<file path="src/rtl/time_syn_tx_if.sv">
// rtl/time_syn_tx_if.sv - control-frame transmit stream interface
interface time_syn_tx_if;
    logic        tvalid;
    logic [63:0] tdata;
    logic        tlast;
    logic [7:0]  tkeep;
    logic        tuser;
    logic        tready;

    modport master (output tvalid, tdata, tlast, tkeep, tuser, input tready);
    modport slave  (input tvalid, tdata, tlast, tkeep, tuser, output tready);
endinterface

</file>
<file path="src/rtl/time_syn_tx.sv">
// rtl/time_syn_tx.sv - timestamp / standard-time / return / slot-ID control frame transmitter
// Slot-ID frame generation is built only when TIME_SYN_TX_SLOT_EN is defined.
module time_syn_tx #(
    parameter logic [15:0] P_SLOT_ID_TYPE = 16'hff03,
    parameter logic [47:0] P_SRC_MAC      = 48'h00_0a_35_00_00_01,
    parameter logic [63:0] P_TS_COMP      = 64'd0
) (
    input  logic          i_clk,
    input  logic          i_rst,
    input  logic [63:0]   i_local_time,
    input  logic          i_send_ts,
    input  logic          i_send_std,
    input  logic [63:0]   i_std_time,
    input  logic          i_send_return,
    input  logic [63:0]   i_return_ts,
    input  logic          i_send_slot,
    input  logic          i_slot_id,
    input  logic [47:0]   i_dest_mac,
    output logic          o_busy,
    output logic          o_frame_done,
    time_syn_tx_if.master m_ctrl_tx_axis
);
    localparam logic [63:0] PFX_TS  = 64'h66;
    localparam logic [63:0] PFX_STD = 64'h88;
    localparam logic [63:0] PFX_RET = 64'h55;

`ifdef TIME_SYN_TX_SLOT_EN
    typedef enum logic [1:0] {IDLE, HDR, PAY, SLOT} state_t;
`else
    typedef enum logic [1:0] {IDLE, HDR, PAY} state_t;
`endif

    state_t      state;
    logic        pend_ts;
    logic        pend_std;
    logic        pend_ret;
    logic [63:0] lat_std;
    logic [63:0] lat_ret;
    logic [63:0] pay;
    logic        pay_is_ts;
    logic        tvalid;
    logic        tlast;
    logic [63:0] tdata;
    logic        win_slot;
    logic        win_ret;
    logic        win_ts;
    logic        win_std;
    logic        arb;

`ifdef TIME_SYN_TX_SLOT_EN
    logic        pend_slot;
    logic        lat_sid;
    logic [47:0] lat_mac;
    logic [2:0]  beat;
    assign win_slot = pend_slot;
`else
    logic slot_unused;
    assign win_slot    = 1'b0;
    assign slot_unused = &{1'b0, i_send_slot, i_slot_id, i_dest_mac};
`endif

    assign arb = (state == IDLE);

    always_comb begin
        win_ret = ~win_slot & pend_ret;
        win_ts  = ~win_slot & ~pend_ret & pend_ts;
        win_std = ~win_slot & ~pend_ret & ~pend_ts & pend_std;
    end

    always_ff @(posedge i_clk or posedge i_rst) begin
        if (i_rst) begin
            state        <= IDLE;
            pend_ts      <= 1'b0;
            pend_std     <= 1'b0;
            pend_ret     <= 1'b0;
            lat_std      <= 64'd0;
            lat_ret      <= 64'd0;
            pay          <= 64'd0;
            pay_is_ts    <= 1'b0;
            tvalid       <= 1'b0;
            tlast        <= 1'b0;
            tdata        <= 64'd0;
            o_busy       <= 1'b0;
            o_frame_done <= 1'b0;
`ifdef TIME_SYN_TX_SLOT_EN
            pend_slot    <= 1'b0;
            lat_sid      <= 1'b0;
            lat_mac      <= 48'd0;
            beat         <= 3'd0;
`endif
        end else begin
            o_frame_done <= 1'b0;

            // A pulse in the same cycle as the clear re-arms the flag for one more frame.
            pend_ts  <= i_send_ts     | (pend_ts  & ~(arb & win_ts));
            pend_std <= i_send_std    | (pend_std & ~(arb & win_std));
            pend_ret <= i_send_return | (pend_ret & ~(arb & win_ret));
            if (i_send_std)    lat_std <= i_std_time;
            if (i_send_return) lat_ret <= i_return_ts;
`ifdef TIME_SYN_TX_SLOT_EN
            pend_slot <= i_send_slot | (pend_slot & ~(arb & win_slot));
            if (i_send_slot) begin
                lat_mac <= i_dest_mac;
                lat_sid <= i_slot_id;
            end
`endif

            case (state)
                IDLE: begin
`ifdef TIME_SYN_TX_SLOT_EN
                    if (win_slot) begin
                        state  <= SLOT;
                        tvalid <= 1'b1;
                        tlast  <= 1'b0;
                        o_busy <= 1'b1;
                        beat   <= 3'd0;
                        tdata  <= {P_SRC_MAC, lat_mac[47:32]};
                        pay    <= {lat_mac[31:0], P_SLOT_ID_TYPE, 15'd0, lat_sid};
                    end else
`endif
                    if (win_ret | win_ts | win_std) begin
                        state     <= HDR;
                        tvalid    <= 1'b1;
                        tlast     <= 1'b0;
                        o_busy    <= 1'b1;
                        pay_is_ts <= win_ts;
                        tdata     <= win_ret ? PFX_RET : (win_ts ? PFX_TS : PFX_STD);
                        pay       <= win_ret ? lat_ret : lat_std;
                    end
                end
                HDR: begin
                    if (m_ctrl_tx_axis.tready) begin
                        state <= PAY;
                        tdata <= pay_is_ts ? (i_local_time + P_TS_COMP) : pay;
                        tlast <= 1'b1;
                    end
                end
                PAY: begin
                    if (m_ctrl_tx_axis.tready) begin
                        state        <= IDLE;
                        tvalid       <= 1'b0;
                        tlast        <= 1'b0;
                        tdata        <= 64'd0;
                        o_busy       <= 1'b0;
                        o_frame_done <= 1'b1;
                    end
                end
`ifdef TIME_SYN_TX_SLOT_EN
                SLOT: begin
                    if (m_ctrl_tx_axis.tready) begin
                        beat <= beat + 3'd1;
                        if (beat == 3'd7) begin
                            state        <= IDLE;
                            tvalid       <= 1'b0;
                            tlast        <= 1'b0;
                            tdata        <= 64'd0;
                            o_busy       <= 1'b0;
                            o_frame_done <= 1'b1;
                        end else begin
                            tdata <= (beat == 3'd0) ? pay : 64'd0;
                            tlast <= (beat == 3'd6);
                        end
                    end
                end
`endif
                default: state <= IDLE;
            endcase
        end
    end

    assign m_ctrl_tx_axis.tvalid = tvalid;
    assign m_ctrl_tx_axis.tdata  = tdata;
    assign m_ctrl_tx_axis.tlast  = tlast;
    assign m_ctrl_tx_axis.tkeep  = 8'hFF;
    assign m_ctrl_tx_axis.tuser  = 1'b0;
endmodule

</file>
<file path="src/flat_wrapper.sv">
// flat-port wrapper written by rule: the top's interface ports become plain ports
module time_syn_tx_flat 
#(
    parameter logic [15:0] P_SLOT_ID_TYPE = 16'hff03,
    parameter logic [47:0] P_SRC_MAC      = 48'h00_0a_35_00_00_01,
    parameter logic [63:0] P_TS_COMP      = 64'd0
)
  (i_clk, i_rst, i_local_time, i_send_ts, i_send_std, i_std_time, i_send_return, i_return_ts, i_send_slot, i_slot_id, i_dest_mac, o_busy, o_frame_done, m_ctrl_tx_axis_tvalid, m_ctrl_tx_axis_tdata, m_ctrl_tx_axis_tlast, m_ctrl_tx_axis_tkeep, m_ctrl_tx_axis_tuser, m_ctrl_tx_axis_tready);
  time_syn_tx_if m_ctrl_tx_axis_i ();
  input  logic i_clk;
  input  logic i_rst;
  input  logic [63:0] i_local_time;
  input  logic i_send_ts;
  input  logic i_send_std;
  input  logic [63:0] i_std_time;
  input  logic i_send_return;
  input  logic [63:0] i_return_ts;
  input  logic i_send_slot;
  input  logic i_slot_id;
  input  logic [47:0] i_dest_mac;
  output logic o_busy;
  output logic o_frame_done;
  output wire logic [$bits(m_ctrl_tx_axis_i.tvalid)-1:0] m_ctrl_tx_axis_tvalid;
  output wire logic [$bits(m_ctrl_tx_axis_i.tdata)-1:0] m_ctrl_tx_axis_tdata;
  output wire logic [$bits(m_ctrl_tx_axis_i.tlast)-1:0] m_ctrl_tx_axis_tlast;
  output wire logic [$bits(m_ctrl_tx_axis_i.tkeep)-1:0] m_ctrl_tx_axis_tkeep;
  output wire logic [$bits(m_ctrl_tx_axis_i.tuser)-1:0] m_ctrl_tx_axis_tuser;
  input wire logic [$bits(m_ctrl_tx_axis_i.tready)-1:0] m_ctrl_tx_axis_tready;
  assign m_ctrl_tx_axis_tvalid = m_ctrl_tx_axis_i.tvalid;
  assign m_ctrl_tx_axis_tdata = m_ctrl_tx_axis_i.tdata;
  assign m_ctrl_tx_axis_tlast = m_ctrl_tx_axis_i.tlast;
  assign m_ctrl_tx_axis_tkeep = m_ctrl_tx_axis_i.tkeep;
  assign m_ctrl_tx_axis_tuser = m_ctrl_tx_axis_i.tuser;
  assign m_ctrl_tx_axis_i.tready = m_ctrl_tx_axis_tready;
  time_syn_tx #(.P_SLOT_ID_TYPE(P_SLOT_ID_TYPE), .P_SRC_MAC(P_SRC_MAC), .P_TS_COMP(P_TS_COMP)) u_core (.i_clk(i_clk), .i_rst(i_rst), .i_local_time(i_local_time), .i_send_ts(i_send_ts), .i_send_std(i_send_std), .i_std_time(i_std_time), .i_send_return(i_send_return), .i_return_ts(i_return_ts), .i_send_slot(i_send_slot), .i_slot_id(i_slot_id), .i_dest_mac(i_dest_mac), .o_busy(o_busy), .o_frame_done(o_frame_done), .m_ctrl_tx_axis(m_ctrl_tx_axis_i));
endmodule
</file>
<file path="config.mk">
export PLATFORM = asap7
export DESIGN_NAME = time_syn_tx_flat
export DESIGN_NICKNAME = d
export VERILOG_FILES = /design/src/rtl/time_syn_tx_if.sv /design/src/rtl/time_syn_tx.sv /design/src/flat_wrapper.sv
export SDC_FILE = /design/constraint.sdc
export NUM_CORES = 1
export LEC_CHECK = 0
export ABC_AREA = 1
export BUFFER_PORTS_ARGS = -buffer_cell BUFx2_ASAP7_75t_R
export CAP_MARGIN = 20
export CORE_MARGIN = 2.5
export CORE_UTILIZATION = 35
export CORNER = BC
export CTS_CLUSTER_SIZE = 28
export DETAILED_ROUTE_END_ITERATION = 7
export PLACE_DENSITY = 0.55
export SYNTH_ARGS = -nofsm -noshare
export SYNTH_HDL_FRONTEND = slang
export SYNTH_SLANG_ARGS = --single-unit
</file>
<file path="constraint.sdc">
# times in ps, capacitances in fF
create_clock -name i_clk -period 610 [get_ports i_clk]
set_clock_uncertainty 15 [all_clocks]
set_input_delay 61 -clock i_clk [delete_from_list [all_inputs] [get_ports i_clk]]
set_output_delay 61 -clock i_clk [all_outputs]
set_load 3 [all_outputs]
</file>
==> results of run 1 <==
-- worst max-delay path, stage by stage (launching register included) --
cell and delay (ps):
DFFASRHQNx1 66, XOR2x2 36, NAND2x2 7, BUFx6f 31, NAND2x2 100, BUFx6f 46, NAND2x1 13, NAND2x1 10
-- kinds of logic after synthesis --
logic type      count (synthesis)  synth area share
simple gates                  544            0.2588
compound gates                329            0.1775
flops                         265            0.4969
buf+inv                       198           0.06483
xor+xnor                        2          0.001587
other cells                     2         0.0004327
-- Yosys cell counts (2+ instances only) --
cell type and instances:
INVx1 89, BUFx6f 2, BUFx12f 4, NOR2x1 204, NAND3x1 64, BUFx3 25
AOI211x1 56, BUFx2 78, DFFASRHQNx1 265, AOI21x1 64, OAI21x1 10, NAND2x1 146
AND2x2 128, AO21x1 198
-- sequential cells by signal (all words and copies together), names as in the netlist --
name                         flops
u_core.m_ctrl_tx_axis.tdata     64
u_core.o_busy                    1
u_core.pend_ret                  1
u_core.pay                      64
u_core.pend_std                  1
u_core.state                     2
u_core.pend_ts                   1
u_core.m_ctrl_tx_axis.tlast      1
u_core.lat_std                  64
u_core.o_frame_done              1
u_core.lat_ret                  64
u_core.pay_is_ts                 1
-- metal layers --
layer / global-route usage / up-vias
M1: - / 5295
M2: 0.1628 / 7462
M3: 0.1347 / 628
M4: 0.02441 / 201
M5: 0.02778 / 6
M6: 0 / 6
M7: 0 / -
-- layout make-up --
class,instances,area (µm²),share of cell area
tap,176,5.132,0.02038
inverter,89,3.966,0.01575
tie,274,11.98,0.04760
sequential,265,100.5,0.3990
timing repair buffer,464,35.05,0.1392
multi-input combinational,875,88.69,0.3522
clock inverter,6,0.5103,0.002027
clock buffer,22,6.007,0.02386
-- worst max-delay path by stage --
stage / slack [ps] / startpoint / to
6_report: 217 / u_core.state[1]$_DFFE_PP0P_ / u_core.m_ctrl_tx_axis.tdata[48]$_DFFE_PP0P_
3_3_place_gp: 228 / u_core.state[1]$_DFFE_PP0P_ / u_core.m_ctrl_tx_axis.tdata[48]$_DFFE_PP0P_
2_1_floorplan: 29 / i_rst / u_core.lat_ret[0]$_DFFE_PP0P_
3_5_place_dp: 221 / u_core.state[1]$_DFFE_PP0P_ / u_core.m_ctrl_tx_axis.tdata[57]$_DFFE_PP0P_
4_1_cts: 215 / u_core.state[1]$_DFFE_PP0P_ / u_core.m_ctrl_tx_axis.tdata[57]$_DFFE_PP0P_
5_1_grt: 195 / u_core.state[1]$_DFFE_PP0P_ / u_core.m_ctrl_tx_axis.tdata[48]$_DFFE_PP0P_
-- through the flow --
stage / area [µm²] / power [mW] / hold WS, ps / utilization / std cells
after floorplan: 214.1 / 2.274 / 21.90 / - / 1612
after global placement: 231.4 / 2.453 / 23.30 / 0.4063 / 1960
after detailed placement: 231.8 / 2.459 / 23.53 / 0.4068 / 1961
after CTS: 251.0 / 3.012 / 0.04577 / 0.4407 / 2164
after global routing: 251.8 / 3.117 / 0.06311 / 0.4420 / 2171
final: 251.8 / 2.985 / 1.651 / 0.4420 / 2171
-- power by group --
part	leakage [nW]	internal, mW	switching, mW
combinational	76.7	0.592	0.929
clock	6.31	0.281	0.242
sequential	30.7	0.836	0.104
==> metrics.csv, run 1 <==
metric,value,unit
status,finished with violations,
violated checks,max-slew violations,
die area,842.9,µm²
drt initial violations,309,
per-cell routed wire length,2.331,µm
share of layout cells above drive strength 1,0.3153,
Hold EP,u_core.lat_std[48]$_DFFE_PP0P_,
All-Layer GR Usage,0.07114,
Crit Path Category,reg2reg,
H-tree depth,1,
crit start category,flop,
#FFs+latches synth,265,
r2r worst-path depth,7,
min-delay worst type,in2reg,
Critical R2R Capture,u_core.m_ctrl_tx_axis.tdata[48]$_DFFE_PP0P_,
Vias/cell,6.263,
drt total wl,5.061,mm
final hold violations,0,
share of the synthesized area in the top cell type,0.4969,
WHS Path Cells,3,
worst setup margin,217.2,ps
starting density of the core,0.3549,
row count,88,
global-route wire length before repair,7.615,mm
most frequent cells in the layout,"444 x BUFx2, 273 x TIEHIx1, 265 x DFFASRHQNx1, 204 x NOR2x1, 198 x AO21x1",
cells after synthesis,1340,
synthesized area,202.2,µm²
Tmin final,392.8,ps
core area,569.7,µm²
setup violators final,0,
Root Buffer,BUFx8,
Clock Path Buffers,3,
nature of the critical path endpoint,flop,
"commonest non-fill, non-tap cell in the layout",BUFx2,
die height,29.03,µm
leakage,113.8,nW
register area share after synthesis,0.4969,
synth warn,1,
clock latency on the worst-skew pair,66,ps
RR Startpoint,u_core.state[1]$_DFFE_PP0P_,
vias,13600,
clk sinks,265,
Crit path arrival time,426,ps
"Top FF cell, synth",DFFASRHQNx1,
CTS tree,built,
HPWL Detailed,3.485,mm
Synth area leader,DFFASRHQNx1,
Post-CTS Resized,0,
wl on M2,1.994,mm
Power Density,11850,mW/mm²
Post-CTS Hold Buffers,175,
r2r setup slk,217,ps
Synth Area per Inst,0.1509,µm²
Post-synth ARST share,1.000,
Max-Cap Viols,0,
fin crit share,0.6440,
"top cells by area, synth","DFFASRHQNx1 50%, NOR2x1 8.8%, AO21x1 8.6%",
Layout area overhead,24.55,%
Max transition margin,-0.2579,
largest net degree at the start of global routing,88,
RSZ-0062 raised after global routing,false,
Crit path required time,643,ps
num ports,325,
dpl ws,220.6,ps
Final ANT Viol Nets,0,
TritonCTS buffer count,16,
Routability Congestion,0.5528,
post-route DRC violation count,0,
port bufs,265,
Worst Max-Slew Pin Slew,402.5,ps
1st-pass router iterations,5,
vias in the first global route,12870,
"Net count, final",2233,
post-synth cell types,21,
M3 wire length,2.239,mm
GRT overflow,0,
DIE WIDTH,29.03,µm
maximum vdd drop,4205,µV
# diodes,0,
f_max,2546,MHz
routed wl M4,467,µm
hold path start,i_std_time[48],
setup total negative slack,0,ps
clock slew at reported path FFs,16,ps
Final Max Slew Viols,44,
"Max FO, Critical Path",65,
Post-CTS Setup Inserts,0,
fill count,2927,
No activity file was read; power rests on OpenSTA's default activity.
==> inputs of run 2 (changes only) <==
--- a/config.mk
+++ b/config.mk
@@ -5,7 +5,7 @@
 export SDC_FILE = /design/constraint.sdc
 export NUM_CORES = 1
 export LEC_CHECK = 0
-export ABC_AREA = 1
+export ABC_AREA = 0
 export BUFFER_PORTS_ARGS = -buffer_cell BUFx2_ASAP7_75t_R
 export CAP_MARGIN = 20
 export CORE_MARGIN = 2.5
@@ -13,7 +13,7 @@
 export CORNER = BC
 export CTS_CLUSTER_SIZE = 28
 export DETAILED_ROUTE_END_ITERATION = 7
-export PLACE_DENSITY = 0.55
+export PLACE_DENSITY = 0.57
 export SYNTH_ARGS = -nofsm -noshare
 export SYNTH_HDL_FRONTEND = slang
 export SYNTH_SLANG_ARGS = --single-unit
==> constraint.sdc (replaced) <==
# times in ps, capacitances in fF
create_clock -name i_clk -period 360 [get_ports i_clk]
set_clock_uncertainty 15 [all_clocks]
set_input_delay 36 -clock i_clk [delete_from_list [all_inputs] [get_ports i_clk]]
set_output_delay 36 -clock i_clk [all_outputs]
set_load 3 [all_outputs]
==> metrics.csv, run 2 <==
metric,value,unit
register area share after synthesis,0.5161,
Tmin final,275.3,ps
TritonCTS buffer count,16,
share of the synthesized area in the top cell type,0.5161,
per-cell routed wire length,2.117,µm
GRT overflow,0,
post-route DRC violation count,0,
Layout area overhead,37.48,%
Hold EP,u_core.lat_ret[46]$_DFFE_PP0P_,
global-route wire length before repair,7.987,mm
Post-CTS Hold Buffers,408,
hold path start,i_return_ts[46],
min-delay worst type,in2reg,
crit start category,flop,
Crit path required time,402,ps
cells after synthesis,1382,
clock slew at reported path FFs,15,ps
Register Area,100.5,µm²
Post-synth ARST share,1.000,
WHS Path Cells,5,
Critical R2R Capture,u_core.pay[45]$_DFFE_PP0P_,
Vias/cell,6.232,
CTS tree,built,
H-tree depth,1,
"Max FO, Critical Path",72,
Worst Max-Slew Pin Slew,240.1,ps
f_max,3632,MHz
port bufs,265,
DIE WIDTH,28.58,µm
die height,28.58,µm
clk sinks,265,
row count,86,
vias,15710,
largest net degree at the start of global routing,105,
Multi-input gate area,76.50,µm²
Max-Cap Viols,0,
RR Startpoint,u_core.state[1]$_DFFE_PP0P_,
Clock Path Buffers,3,
die area,816.9,µm²
Max transition margin,0.2496,
worst setup margin,84.66,ps
Post-CTS Resized,0,
post-synth cell types,28,
"Net count, final",2587,
status,completed,
post-route cell area,267.6,µm²
Final ANT Viol Nets,0,
synth warn,1,
dpl ws,95.78,ps
All-Layer GR Usage,0.07564,
nature of the critical path endpoint,flop,
fin crit share,0.7648,
routed wl M4,538,µm
Post-CTS Setup Inserts,0,
vias in the first global route,14490,
core area,546.7,µm²
share of layout cells above drive strength 1,0.5162,
most frequent cells after synthesis,"265 x DFFASRHQNx1, 203 x INVx1, 196 x NAND2x1",
"Top FF cell, synth",DFFASRHQNx1,
starting density of the core,0.3560,
HPWL Detailed,3.597,mm
"commonest non-fill, non-tap cell in the layout",BUFx2,
Synth area leader,DFFASRHQNx1,
num ports,325,
drt total wl,5.334,mm
synthesized area,194.6,µm²
fill count,2853,
most frequent cells in the layout,"751 x BUFx2, 273 x TIEHIx1, 265 x DFFASRHQNx1, 198 x INVx1, 196 x NAND2x1",
placed inst area,225.8,µm²
cell with the most instances after synthesis,DFFASRHQNx1,
r2r worst-path depth,5,
Power Density,18150,mW/mm²
setup total negative slack,0,ps
clock latency on the worst-skew pair,65,ps
Root Buffer,BUFx8,
maximum vdd drop,6585,µV
"top cells by area, synth","DFFASRHQNx1 52%, OA21x2 10%, NAND2x1 8.8%",
#FFs+latches synth,265,
drt initial violations,313,
# diodes,0,
M3 wire length,2.527,mm
leakage,136.9,nW
Synth Area per Inst,0.1408,µm²
r2r setup slk,85,ps
Routability Congestion,0.5581,
final hold violations,0,
Crit path arrival time,317,ps
1st-pass router iterations,4,
RSZ-0062 raised after global routing,false,
setup violators final,0,
Crit Path Category,reg2reg,
wl on M2,1.949,mm
Final Max Slew Viols,0,
-- run 2: layout make-up --
| cell class | count | share of cell area |
|---|---|---|
| sequential | 265 | 0.3754 |
| inverter | 205 | 0.03443 |
| multi-input combinational | 797 | 0.2859 |
| clock buffer | 22 | 0.02168 |
| tie | 274 | 0.04479 |
| clock inverter | 5 | 0.001635 |
| timing repair buffer | 780 | 0.2174 |
| tap | 172 | 0.01874 |
-- run 2: cell families (layout without fill, tap and decap cells) --
family          after synthesis  count (layout)  share of synthesized area
xor+xnor                      1               1                  0.0008240
compound gates              399             399                     0.2085
flops                       265             265                     0.5161
other cells                   2             274                  0.0004494
buf+inv                     318            1012                    0.09056
simple gates                397             397                     0.1836
-- run 2: how the worst max path moves through the flow --
stage | start | end | slack [ps] | cells past startpoint
floorplan | i_rst | u_core.lat_ret[0]$_DFFE_PP0P_ | 61 | 1
global placement | u_core.state[0]$_DFFE_PP0P_ | u_core.m_ctrl_tx_axis.tdata[0]$_DFFE_PP0P_ | 99 | 5
detailed placement | u_core.state[1]$_DFFE_PP0P_ | u_core.m_ctrl_tx_axis.tdata[42]$_DFFE_PP0P_ | 96 | 5
CTS | u_core.state[1]$_DFFE_PP0P_ | u_core.m_ctrl_tx_axis.tdata[38]$_DFFE_PP0P_ | 93 | 5
global route | u_core.state[1]$_DFFE_PP0P_ | u_core.pay[40]$_DFFE_PP0P_ | 80 | 5
finish | u_core.state[1]$_DFFE_PP0P_ | u_core.pay[45]$_DFFE_PP0P_ | 85 | 5
-- run 2: routing by layer --
metal / track usage / share of wire / vias up
M1: - / - / 6078
M2: 0.1631 / 0.37 / 8549
M3: 0.1523 / 0.47 / 852
M4: 0.02518 / 0.10 / 222
M5: 0.02881 / 0.060 / 2
M6: 0 / 0 / 2
M7: 0 / 0 / -
-- run 2: where the power goes --
group	switching [mW]	total [mW]	internal [mW]
logic	1.21	2.45	1.24
clock network	0.412	0.870	0.458
registers	0.131	1.54	1.41
-- run 2: per-stage QoR --
step                power [mW]  cells  hold slack [ps]    util
global route             5.036   2520          -0.1446  0.4895
detailed placement       3.876   2008            27.30  0.4130
finish                   4.856   2520            3.063  0.4895
floorplan                3.533   1654            22.31       -
global placement         3.862   2008            25.98  0.4130
CTS                      4.860   2443           -10.64  0.4788
-- run 2: worst max-delay path, cell delays in order, from the launching register on --
cell         delay [ps]
DFFASRHQNx1          69
NAND2x2              27
AOI21x1              12
BUFx3                49
OA211x2              57
AO21x1               17
==> inputs of run 3 (changes only) <==
--- a/config.mk
+++ b/config.mk
@@ -5,7 +5,7 @@
 export SDC_FILE = /design/constraint.sdc
 export NUM_CORES = 1
 export LEC_CHECK = 0
-export ABC_AREA = 0
+export ABC_AREA = 1
 export BUFFER_PORTS_ARGS = -buffer_cell BUFx2_ASAP7_75t_R
 export CAP_MARGIN = 20
 export CORE_MARGIN = 2.5
==> constraint.sdc (replaced) <==
# times in ps, capacitances in fF
create_clock -name i_clk -period 250 [get_ports i_clk]
set_clock_uncertainty 15 [all_clocks]
set_input_delay 25 -clock i_clk [delete_from_list [all_inputs] [get_ports i_clk]]
set_output_delay 25 -clock i_clk [all_outputs]
set_load 3 [all_outputs]
==> metrics.csv, run 3 (synthesis results as in run 1) <==
metric,value,unit
dpl ws,22.46,ps
hold path start,i_std_time[41],
Final Max Slew Viols,0,
min-delay worst type,in2reg,
fin crit share,0.9908,
# diodes,0,
DIE WIDTH,29.03,µm
per-cell routed wire length,2.056,µm
die height,29.03,µm
Root Buffer,BUFx8,
Max transition margin,0.3658,
maximum vdd drop,11900,µV
drt total wl,5.782,mm
clock slew at reported path FFs,22,ps
Layout area overhead,48.18,%
post-route DRC violation count,0,
HPWL Detailed,3.804,mm
final hold violations,1,
"commonest non-fill, non-tap cell in the layout",BUFx2,
core area,569.7,µm²
largest net degree at the start of global routing,53,
All-Layer GR Usage,0.07491,
starting density of the core,0.3549,
1st-pass router iterations,4,
Routability Congestion,0.5517,
Final ANT Viol Nets,0,
setup total negative slack,0,ps
Crit Path Category,reg2reg,
fin util,0.5259,
row count,88,
crit start category,flop,
global-route wire length before repair,8.072,mm
drt initial violations,400,
worst setup margin,2.299,ps
GRT overflow,0,
setup violators final,0,
nature of the critical path endpoint,flop,
violated checks,negative hold slack,
vias in the first global route,14350,
CTS tree,built,
H-tree depth,1,
clock latency on the worst-skew pair,66,ps
die area,842.9,µm²
Vias/cell,5.988,
Tmin final,247.7,ps
Clock Path Buffers,3,
share of layout cells above drive strength 1,0.4818,
Max-Cap Viols,0,
"Max FO, Critical Path",47,
Crit path required time,286,ps
RR Startpoint,u_core.state[1]$_DFFE_PP0P_,
CP Launch Point,u_core.state[1]$_DFFE_PP0P_,
TritonCTS buffer count,16,
vias,16840,
"Net count, final",2874,
num ports,325,
Power Density,25640,mW/mm²
clk sinks,265,
most frequent cells in the layout,"1043 x BUFx2, 273 x TIEHIx1, 265 x DFFASRHQNx1, 204 x NOR2x1, 198 x AO21x1",
Tot Pwr,7.681,mW
Fin Hold WS,-0.1013,ps
status,finished with violations,
f_max,4037,MHz
leakage,144.2,nW
Crit path arrival time,283,ps
RSZ-0062 raised after global routing,false,
Worst Max-Slew Pin Slew,203.0,ps
port bufs,265,
[run 3: worst max-delay path, cell delays in order, from the launching register on]
cell and delay (ps):
DFFASRHQNx1 59, AND2x4 20, OAI21x1 24, BUFx6f 31, AND2x2 38, AOI21x1 9
[run 3: metal layers]
layer	routed length, µm	GRT usage
M2	2139	0.1696
M3	2773	0.1457
M4	568	0.02400
M5	301	0.02807
M6	0	0
M7	0	0
[run 3: path summary, 6_finish.rpt]
path	end	slack, ps	cells after the start
worst min-delay path	u_core.lat_std[41]$_DFFE_PP0P_	-0.1	6
worst max-delay path	u_core.pay[31]$_DFFE_PP0P_	2	5
worst min register to register	u_core.m_ctrl_tx_axis.tlast$_DFFE_PP0P_	23	1
max in group asynchronous	u_core.lat_ret[19]$_DFFE_PP0P_	121	6
min in group asynchronous	u_core.lat_std[16]$_DFFE_PP0P_	4	6
worst max register to register	u_core.pay[31]$_DFFE_PP0P_	2	5
[run 3: where the power goes]
group          switching, mW  internal (mW)  total, mW
combinational           2.39           1.70       4.10
sequential             0.252           2.04       2.29
clock                  0.597          0.696       1.29
[run 3: repair_timing]
item                                   CTS  global route
setup buffers                            0             2
setup endpoints to repair                0             1
hold buffers                           409           369
endpoints found under the hold margin  256           190
resized for setup                        0             0
[run 3: area by class of cell]
class                           count  area (µm²)
Clock inverter                      5      0.4520
Clock buffer                       23       6.094
Tie cell                          274       11.98
Inverter                           89       3.995
Multi-Input combinational cell    875       88.69
Sequential cell                   265       100.5
Tap cell                          176       5.132
Timing Repair Buffer             1105       82.77
Fill cell                        2759       270.1
[run 3: per-stage QoR]
stage	instance area, µm²	cells	hold WS, ps
6_report	299.6	2812	-0.1013
2_1_floorplan	214.1	1612	11.31
4_1_cts	272.5	2441	-33.20
3_5_place_dp	236.1	2004	23.32
3_3_place_gp	236.1	2004	22.99
5_1_grt	299.6	2812	-0.8058
